<file path="src/rtl/hazard_pkg.sv">
// Shared encodings for the hazard unit and the datapath forwarding muxes.
package hazard_pkg;

    // ALU operand source selects used by the E-stage forwarding muxes.
    localparam logic [1:0] FWD_RF  = 2'b00;
    localparam logic [1:0] FWD_WB  = 2'b01;
    localparam logic [1:0] FWD_MEM = 2'b10;

endpackage

</file>
<file path="src/rtl/mdu_tracker.sv">
// Tracks the multi-cycle mul/div unit: busy window, last-cycle pulse, sticky overlap error.
module mdu_tracker #(
    parameter int MDU_LAT = 4
) (
    input  logic clk,
    input  logic rst_n,
    input  logic i_start,
    output logic o_busy,
    output logic o_done,
    output logic o_err
);

    localparam int CW = $clog2(MDU_LAT + 1);
    localparam logic [CW-1:0] LAT_VAL = CW'(MDU_LAT);
    localparam logic [CW-1:0] ONE     = CW'(1);

    logic [CW-1:0] r_cnt;
    logic          r_err;

    // A start while busy is dropped; the running count is never reloaded.
    always_ff @(posedge clk or negedge rst_n) begin
        if (!rst_n) begin
            r_cnt <= '0;
            r_err <= 1'b0;
        end else begin
            if (i_start && !o_busy) begin
                r_cnt <= LAT_VAL;
            end else if (r_cnt != '0) begin
                r_cnt <= r_cnt - ONE;
            end
            if (i_start && o_busy) begin
                r_err <= 1'b1;
            end
        end
    end

    assign o_busy = (r_cnt != '0);
    assign o_done = (r_cnt == ONE);
    assign o_err  = r_err;

endmodule

</file>
<file path="src/rtl/hazard_unit_mc.sv">
// Hazard/forwarding controller for the 5-stage pipeline with MDU tracking and a stall counter.
module hazard_unit_mc
    import hazard_pkg::*;
#(
    parameter int REG_AW  = 5,
    parameter int FWD_W   = 2,
    parameter int MDU_LAT = 4,
    parameter int CNT_W   = 16
) (
    input  logic              clk,
    input  logic              rst_n,
    input  logic [REG_AW-1:0] i_rs_d,
    input  logic [REG_AW-1:0] i_rt_d,
    input  logic [REG_AW-1:0] i_rs_e,
    input  logic [REG_AW-1:0] i_rt_e,
    input  logic [REG_AW-1:0] i_wreg_e,
    input  logic [REG_AW-1:0] i_wreg_m,
    input  logic [REG_AW-1:0] i_wreg_w,
    input  logic              i_regwr_e,
    input  logic              i_regwr_m,
    input  logic              i_regwr_w,
    input  logic              i_mem2reg_e,
    input  logic              i_mem2reg_m,
    input  logic              i_branch_d,
    input  logic              i_pcsrc_d,
    input  logic              i_mdu_op_d,
    input  logic              i_mdu_start_e,
    input  logic              i_hilo_rd_d,
    output logic [FWD_W-1:0]  o_fwd_a_e,
    output logic [FWD_W-1:0]  o_fwd_b_e,
    output logic              o_fwd_a_d,
    output logic              o_fwd_b_d,
    output logic              o_stall_f,
    output logic              o_stall_d,
    output logic              o_flush_d,
    output logic              o_flush_e,
    output logic              o_mdu_busy,
    output logic              o_mdu_done,
    output logic              o_mdu_err,
    output logic [CNT_W-1:0]  o_stall_cnt
);

    localparam logic [CNT_W-1:0] CNT_ONE = CNT_W'(1);

    logic             w_lw_stall;
    logic             w_br_stall;
    logic             w_mdu_stall;
    logic             w_stall_any;
    logic             w_e_hits_d;
    logic             w_m_hits_d;
    logic [CNT_W-1:0] r_stall_cnt;

    // M-stage results are newer than W-stage ones, so M wins.
    always_comb begin
        o_fwd_a_e = FWD_W'(FWD_RF);
        o_fwd_b_e = FWD_W'(FWD_RF);
        if (i_rs_e != '0 && i_rs_e == i_wreg_m && i_regwr_m)
            o_fwd_a_e = FWD_W'(FWD_MEM);
        else if (i_rs_e != '0 && i_rs_e == i_wreg_w && i_regwr_w)
            o_fwd_a_e = FWD_W'(FWD_WB);
        if (i_rt_e != '0 && i_rt_e == i_wreg_m && i_regwr_m)
            o_fwd_b_e = FWD_W'(FWD_MEM);
        else if (i_rt_e != '0 && i_rt_e == i_wreg_w && i_regwr_w)
            o_fwd_b_e = FWD_W'(FWD_WB);
    end

    assign o_fwd_a_d = (i_rs_d != '0) && (i_rs_d == i_wreg_m) && i_regwr_m;
    assign o_fwd_b_d = (i_rt_d != '0) && (i_rt_d == i_wreg_m) && i_regwr_m;

    assign w_e_hits_d  = (i_wreg_e != '0) && (i_wreg_e == i_rs_d || i_wreg_e == i_rt_d);
    assign w_m_hits_d  = (i_wreg_m != '0) && (i_wreg_m == i_rs_d || i_wreg_m == i_rt_d);
    assign w_lw_stall  = i_mem2reg_e && w_e_hits_d;
    assign w_br_stall  = i_branch_d && ((i_regwr_e && w_e_hits_d) || (i_mem2reg_m && w_m_hits_d));
    assign w_mdu_stall = (i_hilo_rd_d || i_mdu_op_d) && (o_mdu_busy || i_mdu_start_e);
    assign w_stall_any = w_lw_stall || w_br_stall || w_mdu_stall;

    assign o_stall_f = w_stall_any;
    assign o_stall_d = w_stall_any;
    assign o_flush_e = w_stall_any;
    // A stalled branch is re-evaluated next cycle, so it must not redirect now.
    assign o_flush_d = i_pcsrc_d && !w_stall_any;

    mdu_tracker #(
        .MDU_LAT (MDU_LAT)
    ) u_mdu_tracker (
        .clk     (clk),
        .rst_n   (rst_n),
        .i_start (i_mdu_start_e),
        .o_busy  (o_mdu_busy),
        .o_done  (o_mdu_done),
        .o_err   (o_mdu_err)
    );

    always_ff @(posedge clk or negedge rst_n) begin
        if (!rst_n)
            r_stall_cnt <= '0;
        else if (w_stall_any && r_stall_cnt != '1)
            r_stall_cnt <= r_stall_cnt + CNT_ONE;
    end

    assign o_stall_cnt = r_stall_cnt;

endmodule
</file>
<file path="config.mk">
export PLATFORM = asap7
export DESIGN_NAME = hazard_unit_mc
export DESIGN_NICKNAME = d
export VERILOG_FILES = /design/src/rtl/hazard_pkg.sv /design/src/rtl/mdu_tracker.sv /design/src/rtl/hazard_unit_mc.sv
export SDC_FILE = /design/constraint.sdc
export NUM_CORES = 1
export LEC_CHECK = 0
export ABC_AREA = 1
export BUFFER_PORTS_ARGS = -buffer_cell BUFx4_ASAP7_75t_R
export CORE_ASPECT_RATIO = 0.7
export CORE_MARGIN = 1
export CORE_UTILIZATION = 58
export CORNER = TC
export CTS_CLUSTER_DIAMETER = 15
export DETAILED_ROUTE_END_ITERATION = 8
export PLACE_DENSITY = 0.89
export SLEW_MARGIN = 25
export SYNTH_ARGS = -nofsm -noshare
export SYNTH_HDL_FRONTEND = slang
export SYNTH_HIERARCHICAL = 1
export SYNTH_MINIMUM_KEEP_SIZE = 0
export SYNTH_SLANG_ARGS = --single-unit
</file>
<file path="constraint.sdc">
# times in ps, capacitances in fF
create_clock -name clk -period 675 [get_ports clk]
set_input_delay 67.5 -clock clk [delete_from_list [all_inputs] [get_ports clk]]
set_output_delay 67.5 -clock clk [all_outputs]
set_load 0.5 [all_outputs]
</file>
; ---- Yosys cells after proc, flatten, opt, wreduce, memory -nomap -nowiden
; Index checks and enable logic that the tools add are counted.
[classes]
muxes = 6
div = 0
multipliers = 0
order_cmp = 0
eq_ne = 12
shifts = 0
n_addsub = 2
n_reduce_logical = 40
n_bitwise = 0
[op_table]
columns = cell, n
row1 = 5-bit == test, 10
row2 = 5-bit nonzero test, 6
row3 = 1-bit logical AND, 23
row4 = 16-bit by 1-bit adder with 16-bit output (second input constant), 1
row5 = 16-bit inequality test (second input constant), 1
row6 = 1-bit logical OR, 7
row7 = 3-bit 2-to-1 mux, 2
row8 = 2-bit 2-to-1 mux, 2
row9 = 3-bit by 1-bit == test with 1-bit output (second input constant), 1
row10 = 3-bit nonzero test, 1
row11 = 3-bit by 1-bit subtractor with 3-bit output (second input constant), 1
row12 = 1-bit logical NOT, 2
row13 = 1-bit 2-to-1 mux, 2
row14 = 2-bit nonzero test, 1
[word_totals]
memories = 0
ram_bits = 0
latch_bits = 0
reg_bits = 20
elab_cells = 63
rom_bits = 0
out_inout_bits = 29

; ---- Logic depth before layout (Yosys ltp)
; Gate-level depths: netlist (run 1).
[depth]
depth_word = 10
depth_mapped = 10
mapped_depth_nobuf = 9

; ---- By module
; Netlist (run 1), hierarchy kept.
[by_module_without_submodules]
columns = module, cells_each, instances, seq_area_each_um2, area_each_um2
row1 = hazard_unit_mc, 223, 1, 6.065, 28.854
row2 = mdu_tracker, 21, 1, 1.516, 3.208

; ---- Worst setup path after synthesis (run 1)
; OpenSTA, ideal clock, no wires.
[synth_path]
path_type = input port to output port
start = in i_wreg_m[4]
end = out o_stall_d
path_buffers = 2
slack_ps = 344.7
required_ps = 607.5
t_arrival_ps = 262.8
stages = 8
path_cell_list = BUFx2 > XOR2x2 > NOR2x1 > NAND3x1 > AOI21x1 > NOR3x1 > INVx1 > BUFx2
[synth_between]
elab_chain_cells = 8
[synth_lines]
columns = item, line_no
row1 = "start, declared", hazard_unit_mc.sv:17  ; input logic [REG_AW-1:0] i_wreg_m,
row2 = 5-bit == test, hazard_unit_mc.sv:71  ; assign w_m_hits_d = (i_wreg_m != '0) && (i_wreg_m == i_rs_d || i_wreg_m == i_rt_d);
row3 = 1-bit logical OR, hazard_unit_mc.sv:71
row4 = 1-bit logical AND (*), hazard_unit_mc.sv:71
row5 = 1-bit logical AND (*), hazard_unit_mc.sv:73  ; assign w_br_stall = i_branch_d && ((i_regwr_e && w_e_hits_d) || (i_mem2reg_m && w_m_hits_d));
row6 = 1-bit logical OR (*), hazard_unit_mc.sv:73
row7 = 1-bit logical AND (*), hazard_unit_mc.sv:73
row8 = 1-bit logical OR (*) (2 in series), hazard_unit_mc.sv:75  ; assign w_stall_any = w_lw_stall || w_br_stall || w_mdu_stall;
row9 = "end, declared", hazard_unit_mc.sv:34  ; output logic o_stall_d,
; Every way passes the cells marked *; elsewhere a longest branch is shown, timed or not.

; ---- Final worst setup path (run 1)
[layout_path]
start = reg u_mdu_tracker.r_cnt[1]
end = out o_flush_e
[layout_between]
elab_chain_cells = 4
[layout_lines]
columns = item, line_no
row1 = "start, declared", mdu_tracker.sv:17  ; logic [CW-1:0] r_cnt;
row2 = "start signal, assigned", mdu_tracker.sv:29  ; r_cnt <= r_cnt - ONE;
row3 = 3-bit nonzero test, mdu_tracker.sv:37  ; assign o_busy = (r_cnt != '0);
row4 = 1-bit logical OR, hazard_unit_mc.sv:74  ; assign w_mdu_stall = (i_hilo_rd_d || i_mdu_op_d) && (o_mdu_busy || i_mdu_start_e);
row5 = 1-bit logical AND, hazard_unit_mc.sv:74
row6 = 1-bit logical OR, hazard_unit_mc.sv:75
row7 = "end, declared", hazard_unit_mc.sv:36  ; output logic o_flush_e,
; No other way between the ends.

==> impl_metrics.json, run 1 <==
{
  "grt_pass1_vias": 2295,
  "max_freq_ghz": 2.17,
  "start_util_pct": 60.9,
  "crit_path_end_kind": "output port",
  "antenna_cells": 0,
  "fin_ws_ps": 215,
  "max_slew.worst_pin.slew_ps": 166,
  "syn_to_final_growth_pct": 28.6,
  "synthDistinctLibCells": 34,
  "p_int_mw": 0.0982,
  "rows": 22,
  "async_flop_share_pct": 100,
  "syn_inst": 244,
  "run_status": "finished clean",
  "clockPowerShare_pct": 8.7,
  "multi_input_area_um2": 21.9,
  "r2r_setup_slack_ps": 275,
  "fillers": 262,
  "tns_ps": 0,
  "clock_sinks": 20,
  "grtUsageTotal_pct": 8.57,
  "worstPathBufferInverterCount": 4,
  "slowest_delay_ps": 95,
  "power.total_mw": 0.169,
  "gp_congestion": 0.537,
  "grt_max_degree": 21,
  "placedCellCount": 373,
  "maxCapViolCount": 0,
  "clkTransAtPathRegs_ps": 32,
  "pre_cts_ws_ps": 263,
  "ys_ff_latch": 20,
  "ys_warn_count": 33,
  "placed_cell_area_um2": 41.0,
  "num_vias": 2342,
  "power_frac_comb_pct": 61.1,
  "relSlewSlack_pct": 48.1,
  "startpoint_type": "flop",
  "cp_slowest_cell": "DFFASRHQNx1",
  "layoutNonFillerInstCount": 376,
  "wl_um": 604,
  "drt-initial-drc-count": 54,
  "hpwl_um": 538,
  "switching_share_pct": 41.8,
  "crit_family": "buffers and inverters",
  "leakagePower_nw": 32.9,
  "yosysSeqAreaShare_pct": 23.6,
  "viasPerCell": 6.23,
  "fp.dieW_um": 10.9,
  "postCtsSetupBuffers": 0,
  "grt_remaining_overflow": 0,
  "insertion_delay_ps": 46,
  "postCtsHoldBufs": 0,
  "register_area_um2": 7.58,
  "fin_crit_ps": 460,
  "htreeDepth": 1,
  "drc_errors": 0,
  "dr_wl_m4_um": 78,
  "setup_viol": 0,
  "drive_above_1_share_pct": 44.0,
  "p_seq_share_pct": 30.2,
  "m2_length_um": 237,
  "final.period_utilization_pct": 68.1,
  "cts_resized": 0,
  "wl_m3_um": 249,
  "cp_cell_sequence": "NAND3x2 > INVx1 > AO22x1 > INVx1 > NOR3x1 > INVx1 > BUFx4",
  "boundaryPins": 76,
  "die_y_um": 8.22,
  "clk_path_buf_depth": 2,
  "crit_path_frequent_cell": "INVx1",
  "power_density_nw_per_um2": 4090,
  "wl_per_cell_um": 1.61,
  "ant_nets": 0,
  "cts_tree": "built",
  "timing.setup.critical_path_class": "flop to output port",
  "port_buffers": 75,
  "hold_violations": 0,
  "core-area_um2": 52.6,
  "cts-root-buf": "BUFx2",
  "irDropWorstVdd_mv": 1.37,
  "hold_class": "input port to asynchronous set/reset pin",
  "cp.required_ps": 608,
  "switching_power_mw": 0.0706,
  "dr.pass1.iters": 4,
  "syn_area_um2": 32.1,
  "slew_violations": 0,
  "crit_path_max_fanout": 14,
  "synth.avg_cell_area_um2": 0.131,
  "grt_setup_unrepaired": "false",
  "grt_pass1_wl_um": 1010,
  "skew_ps": 3.58,
  "dominantRegCellSynth": "DFFASRHQNx1",
  "dieArea_um2": 89.5,
  "crit_arrival_ps": 392,
  "finalNetCount": 381,
  "cts_buffers": 3,
  "finalInstanceArea_um2": 41.2
}
[logic make-up (layout without fill, tap and decap cells)]
group / after synthesis / count (layout) / synth area share [%]
flops: 20 / 20 / 23.6
other cells: 2 / 20 / 0.273
compound gates: 40 / 40 / 14.8
xor+xnor: 47 / 47 / 23.5
simple gates: 89 / 89 / 30.1
buf+inv: 46 / 116 / 7.69
[flip-flops by register name, indices dropped and copies added (netlist names)]
signal,count
o_stall_cnt,16
u_mdu_tracker/o_err,1
u_mdu_tracker/r_cnt,3
[area by class of cell]
| class | count | share of cell area (%) |
|---|---|---|
| clock buffer | 3 | 0.530 |
| inverter | 38 | 4.10 |
| sequential | 20 | 18.4 |
| tap | 44 | 3.11 |
| timing repair buffer | 75 | 18.6 |
| multi-input combinational | 176 | 53.2 |
| tie | 20 | 2.12 |
[Yosys cell counts, types with 2 or more instances]
cell / n / area share, %
INVx1: 37 / 5.0
AOI21x1: 11 / 4.0
XOR2x2: 34 / 17
AND5x1: 4 / 1.5
DFFASRHQNx1: 20 / 24
OR3x1: 3 / 0.82
AO21x1: 3 / 0.82
BUFx2: 5 / 1.1
NAND3x1: 4 / 2.0
NOR2x2: 2 / 0.91
OAI21x1: 20 / 7.3
NAND2x1: 27 / 7.4
NAND3x2: 2 / 1.8
OR5x1: 5 / 1.8
OR4x1: 2 / 0.64
NOR2x1: 21 / 5.7
TIEHIx1: 2 / 0.27
BUFx6f: 2 / 0.91
NAND2x2: 7 / 3.2
AND3x1: 4 / 1.1
AND2x2: 4 / 1.1
XNOR2x2: 13 / 6.5
[cells in the final DEF (no fill, tap or decap)]
| cell type | instances |
|---|---|
| AND2x2 | 4 |
| AND2x4 | 1 |
| AND3x1 | 4 |
| AND5x1 | 4 |
| AO21x1 | 3 |
| AO22x1 | 1 |
| AOI211x1 | 1 |
| AOI21x1 | 11 |
| AOI221x1 | 1 |
| BUFx2 | 3 |
| BUFx4 | 75 |
| DFFASRHQNx1 | 20 |
| INVx1 | 37 |
| INVx3 | 1 |
| NAND2x1 | 27 |
| NAND2x2 | 7 |
| NAND3x1 | 4 |
| NAND3x2 | 2 |
| NOR2x1 | 21 |
| NOR2x2 | 2 |
| NOR3x1 | 1 |
| NOR3x2 | 1 |
| OA211x2 | 1 |
| OA21x2 | 1 |
| OAI21x1 | 20 |
| OAI22x1 | 1 |
| OR2x2 | 1 |
| OR3x1 | 3 |
| OR4x1 | 2 |
| OR5x1 | 5 |
| TIEHIx1 | 20 |
| XNOR2x2 | 13 |
| XOR2x2 | 34 |
[worst paths after layout]
kind                                   startpoint                   to  cells after the start
max                        u_mdu_tracker/r_cnt[1]            o_flush_e                      7
min in group clk                    i_mdu_start_e  u_mdu_tracker/o_err                      3
max reg2reg                        o_stall_cnt[3]       o_stall_cnt[2]                      8
max in group asynchronous                   rst_n       o_stall_cnt[2]                      1
min reg2reg                   u_mdu_tracker/o_err  u_mdu_tracker/o_err                      1
min                                         rst_n       o_stall_cnt[4]                      1
[power groups by stage]
stage	Clock, mW	Combinational [mW]	Sequential [mW]
final	0.0147	0.103	0.0511
after global routing	0.0156	0.108	0.0517
after CTS	0.0148	0.104	0.0510
after detailed placement	0	0.104	0.0519
after global placement	0	0.102	0.0518
after floorplan	0	0.0797	0.0487
[per-layer routing]
layer	global-route usage, %	vias to the layer above	part of all wire, %
M1	-	929	-
M2	21.1	1203	39
M3	14.0	163	41
M4	4.41	47	13
M5	2.88	0	6.3
M6	0	0	0
M7	0	-	0
[through the flow]
step / utilization, % / hold slack (ps)
global placement: 78.0 / 55.8
global route: 78.4 / 20.3
floorplan: - / 46.3
detailed placement: 78.0 / 55.8
finish: 78.4 / 20.3
CTS: 78.4 / 22.4
[worst register-to-register path: cells and delay by family, from the launching register on]
family	cells	stage delay, ps
flip-flops	1	81
AO/OA/AOI/OAI	1	101
AND/OR/NAND/NOR	7	204
Note: power is estimated with default switching activity, not from simulation.
==> inputs of run 2 (changes only) <==
--- a/config.mk
+++ b/config.mk
@@ -9,11 +9,11 @@
 export BUFFER_PORTS_ARGS = -buffer_cell BUFx4_ASAP7_75t_R
 export CORE_ASPECT_RATIO = 0.7
 export CORE_MARGIN = 1
-export CORE_UTILIZATION = 58
+export CORE_UTILIZATION = 48
 export CORNER = TC
 export CTS_CLUSTER_DIAMETER = 15
 export DETAILED_ROUTE_END_ITERATION = 8
-export PLACE_DENSITY = 0.89
+export PLACE_DENSITY = 0.79
 export SLEW_MARGIN = 25
 export SYNTH_ARGS = -nofsm -noshare
 export SYNTH_HDL_FRONTEND = slang
==> constraint.sdc (replaced) <==
# times in ps, capacitances in fF
create_clock -name clk -period 420 [get_ports clk]
set_input_delay 42 -clock clk [delete_from_list [all_inputs] [get_ports clk]]
set_output_delay 42 -clock clk [all_outputs]
set_load 0.5 [all_outputs]
==> run 2 against run 1 <==
  * First-iteration DRC count fell by 57%
  * Worst hold slack worse by 8.6 ps
  * Clock skew grew 0.62 ps
  * Worst setup slack got worse by 150 ps
  * Non-clock buffer count rose by 4
  * Wire length increased by 2.6%
  * Sequential cell count unchanged
  * Power increased by 62%
  * Global-route usage shrank 0.99 points
  * Combinational power grew 63%
  * Sequential share of layout area is 0.22 points lower
  * Count of clock-buffer cells in the layout did not move
  * Critical path type unchanged
==> impl_metrics.json, run 2 (synthesis gave the netlist of run 1 again) <==
{
  "m2_length_um": 244,
  "fillers": 350,
  "insertion_delay_ps": 45,
  "largest_reg_flops": 16,
  "rows": 25,
  "skew_ps": 4.21,
  "wl_m3_um": 271,
  "clock_sinks": 20,
  "grtUsageTotal_pct": 7.59,
  "leakagePower_nw": 33.4,
  "wl_per_cell_um": 1.61,
  "viasPerCell": 6.21,
  "grt_remaining_overflow": 0,
  "grt_setup_unrepaired": "false",
  "power_density_nw_per_um2": 6540,
  "setup_viol": 0,
  "clk_path_buf_depth": 2,
  "die_y_um": 8.84,
  "postCtsHoldBufs": 1,
  "crit_arrival_ps": 315,
  "wl_um": 620,
  "cts-root-buf": "BUFx2",
  "multi_input_area_um2": 21.9,
  "final.period_utilization_pct": 84.9,
  "ant_nets": 0,
  "crit_path_end_kind": "output port",
  "startpoint_type": "flop",
  "placedCellCount": 382,
  "grt_pass1_vias": 2332,
  "fin_crit_ps": 357,
  "drt-initial-drc-count": 23,
  "drc_errors": 0,
  "grt_pass1_wl_um": 1040,
  "cts_resized": 0,
  "max_freq_ghz": 2.80,
  "tns_ps": 0,
  "fp.dieW_um": 11.8,
  "cp.required_ps": 378,
  "hold_class": "input port to asynchronous set/reset pin",
  "cts_tree": "built",
  "drive_above_1_share_pct": 44.6,
  "hpwl_um": 532,
  "cts_buffers": 3,
  "start_util_pct": 48.9,
  "num_vias": 2398,
  "layout_commonest_cell": "BUFx4",
  "dr.pass1.iters": 2,
  "postCtsSetupBuffers": 0,
  "clkTransAtPathRegs_ps": 31,
  "power.total_mw": 0.273,
  "hold_slack_ps": 11.6,
  "finalNetCount": 385,
  "boundaryPins": 76,
  "max_slew.worst_pin.slew_ps": 79.8,
  "dieArea_um2": 104,
  "timing.setup.critical_path_class": "flop to output port",
  "final_cell_mix": "75 x BUFx4, 37 x INVx1, 34 x XOR2x2",
  "relSlewSlack_pct": 75.1,
  "core-area_um2": 65.6,
  "dr_wl_m4_um": 65,
  "pre_cts_ws_ps": 98.6,
  "register_area_um2": 7.58,
  "fin_ws_ps": 63.2,
  "hold_violations": 0,
  "syn_to_final_growth_pct": 30.2,
  "maxCapViolCount": 0,
  "run_status": "finished clean",
  "htreeDepth": 1,
  "layoutNonFillerInstCount": 386,
  "irDropWorstVdd_mv": 2.67,
  "grt_max_degree": 21,
  "port_buffers": 75,
  "crit_path_max_fanout": 6,
  "antenna_cells": 0,
  "gp_congestion": 0.599,
  "slew_violations": 0
}
## run 2: changes by cell type in the layout (fill, tap and decap cells not counted)
cell / before / now
BUFx2: 3 / 4
BUFx3: 0 / 3
## run 2: layout make-up
class,count,area share [%]
inverters,38,4.05
flip-flops and latches,20,18.2
multi-input cells,176,52.5
tie cells,20,2.10
well taps,50,3.49
repair buffers,79,19.1
clock buffers,3,0.524
## run 2: routing by layer
layer  track usage, %  vias to the layer above  part of all wire (%)
M7                  0                        -                     0
M6                  0                        0                     0
M5               2.46                        0                   6.1
M4               3.20                       52                    10
M3               13.4                      148                    44
M2               18.2                     1260                    39
M1                  -                      938                     -
## run 2: path summary, 6_finish.rpt
check	slack, ps	cells past startpoint	from	to
min in group clk	17	3	i_mdu_start_e	u_mdu_tracker/o_err
max in group asynchronous	385	2	rst_n	o_stall_cnt[2]
min reg2reg	55	1	u_mdu_tracker/o_err	u_mdu_tracker/o_err
min	12	2	rst_n	u_mdu_tracker/o_err
max reg2reg	95	9	u_mdu_tracker/r_cnt[1]	o_stall_cnt[10]
max	63	7	u_mdu_tracker/r_cnt[1]	o_stall_d
## run 2: critical path, cell delays in order (launching register included)
cell         delay (ps)
DFFASRHQNx1          95
NAND3x2              40
INVx1                12
AO22x1               31
INVx1                18
NOR3x1               21
INVx1                21
BUFx4                29
## run 2: power by group
part / switching, mW / internal, mW
clock: 0.0158 / 0.00749
combinational: 0.0766 / 0.0910
sequential: 0.0207 / 0.0612
total: 0.113 / 0.160
## run 2: metrics by stage
stage / utilization [%] / cell area, µm²
after global placement: 63.2 / 41.5
final: 63.6 / 41.7
after CTS: 63.6 / 41.7
after global routing: 63.6 / 41.7
after floorplan: - / 32.8
after detailed placement: 63.2 / 41.5
==> inputs of run 3 (changes only) <==
==> constraint.sdc (replaced) <==
# times in ps, capacitances in fF
create_clock -name clk -period 310 [get_ports clk]
set_input_delay 31 -clock clk [delete_from_list [all_inputs] [get_ports clk]]
set_output_delay 31 -clock clk [all_outputs]
set_load 0.5 [all_outputs]
==> run 3 against run 2 <==
  * Register-to-register slack got worse by 83 ps
  * Sequential share of layout area shrank 0.43 points
  * Sequential power rose by 25%
  * Largest power group unchanged
  * Final cell count increased by 2.6%
  * Clock skew is 0.21 ps lower
  * Sequential cell count stayed put
  * Highest routed layer unchanged
  * Global-route usage is 0.39 points higher
  * Non-clock buffer count increased by 9
  * Wire length increased by 5.3%
  * Cell area up 2.4%
  * Worst setup slack got worse by 52 ps
  * Worst hold slack got worse by 3.2 ps
==> impl_metrics.json, run 3 (synthesis gave the netlist of run 1 again) <==
{
  "power_frac_comb_pct": 63.4,
  "wl_per_cell_um": 1.65,
  "relSlewSlack_pct": 82.1,
  "port_buffers": 75,
  "tns_ps": 0,
  "clockPowerShare_pct": 11.3,
  "power.total_mw": 0.404,
  "timing.setup.critical_path_class": "flop to flop",
  "grt_setup_unrepaired": "false",
  "finalInstanceArea_um2": 42.8,
  "syn_to_final_growth_pct": 33.4,
  "cts-root-buf": "BUFx2",
  "finalNetCount": 394,
  "run_status": "finished clean",
  "maxCapViolCount": 0,
  "skew_ps": 4.00,
  "fin_ws_ps": 11.5,
  "htreeDepth": 1,
  "gp_congestion": 0.598,
  "drt-initial-drc-count": 38,
  "max_freq_ghz": 3.35,
  "viasPerCell": 6.13,
  "fp.dieW_um": 11.8,
  "crit_arrival_ps": 333,
  "leakagePower_nw": 34.8,
  "power_density_nw_per_um2": 9450,
  "post-route-util_pct": 65.2,
  "dieArea_um2": 104,
  "crit_path_end_kind": "flop",
  "hold_violations": 0,
  "p_int_mw": 0.242,
  "grtUsageTotal_pct": 7.98,
  "die_y_um": 8.84,
  "drc_errors": 0,
  "setup_viol": 0,
  "antenna_cells": 0,
  "slew_violations": 0,
  "cts_tree": "built",
  "crit_path_max_fanout": 15,
  "clk_path_buf_depth": 2,
  "grt_remaining_overflow": 0,
  "dr.pass1.iters": 3,
  "drive_above_1_share_pct": 47.1,
  "hpwl_um": 560,
  "largest_reg_flops": 16,
  "final_cell_mix": "75 x BUFx4, 35 x INVx1, 34 x XOR2x2",
  "wl_um": 653,
  "clkTransAtPathRegs_ps": 36,
  "layout_commonest_cell": "BUFx4",
  "pre_cts_ws_ps": 15.6,
  "fin_crit_ps": 299,
  "startpoint_type": "flop",
  "placed_cell_area_um2": 41.8,
  "p_seq_share_pct": 25.3,
  "clock_sinks": 20,
  "placedCellCount": 385,
  "cp.required_ps": 345,
  "core-area_um2": 65.6,
  "grt_pass1_wl_um": 1080,
  "num_vias": 2428,
  "switching_share_pct": 40.1,
  "max_slew.worst_pin.slew_ps": 57.4,
  "rows": 25,
  "start_util_pct": 48.9,
  "irDropWorstVdd_mv": 4.11,
  "layoutNonFillerInstCount": 396,
  "hold_class": "input port to asynchronous set/reset pin",
  "final.period_utilization_pct": 96.3,
  "switching_power_mw": 0.162,
  "insertion_delay_ps": 48,
  "boundaryPins": 76,
  "hold_slack_ps": 8.47,
  "cts_buffers": 3,
  "ant_nets": 0,
  "grt_pass1_vias": 2428,
  "grt_max_degree": 16
}
[run 3: final cells by class]
type	count	area, µm²
flip-flops and latches	20	7.58
inverters	38	1.72
well taps	50	1.46
clock buffers	4	0.394
multi-input cells	176	21.9
fillers	387	22.8
tie cells	20	0.875
repair buffers	88	8.79
[run 3: timing repair]
item / 4_1_cts / 5_1_grt
gates resized for setup: 2 / 1
pin swaps: 1 / 1
hold buffers: 4 / 0
endpoints found under the setup margin: 4 / 5
hold endpoints to repair: 21 / 0
setup buffers: 2 / 1
[run 3: path summary, 6_finish.rpt]
path,depth (start not counted),slack (ps),startpoint,end
setup reg to reg,9,11,o_stall_cnt[0],o_stall_cnt[11]
hold reg to reg,1,55,u_mdu_tracker/o_err,u_mdu_tracker/o_err
setup / recovery,9,11,o_stall_cnt[0],o_stall_cnt[11]
max in group asynchronous,4,244,rst_n,u_mdu_tracker/r_cnt[0]
hold / removal,3,8,rst_n,o_stall_cnt[1]
min in group clk,4,17,i_mdu_start_e,u_mdu_tracker/o_err
[run 3: power groups by stage]
stage	registers, mW	clock network [mW]	logic, mW
5_1_grt	0.104	0.0482	0.268
2_1_floorplan	0.106	0	0.174
4_1_cts	0.103	0.0460	0.254
6_report	0.102	0.0455	0.256
3_5_place_dp	0.106	0	0.245
3_3_place_gp	0.105	0	0.243
[run 3: worst max-delay path, stage by stage, from the launching register on]
cell         delay, ps
DFFASRHQNx1         79
NOR2x2              24
NAND2x2             23
NOR2x2              24
NAND3x2             28
NOR3x2              23
AOI21x1             18
BUFx6f              30
NAND2x1             18
NAND2x2             14
[run 3: metal layers]
metal	wire, µm	track usage [%]	vias to the layer above	share of wire (%)
M6	0	0	0	0
M7	0	0	-	0
M1	-	-	956	-
M5	46	2.91	0	7.0
M2	245	18.6	1243	38
M3	289	14.4	171	44
M4	71	3.20	58	11
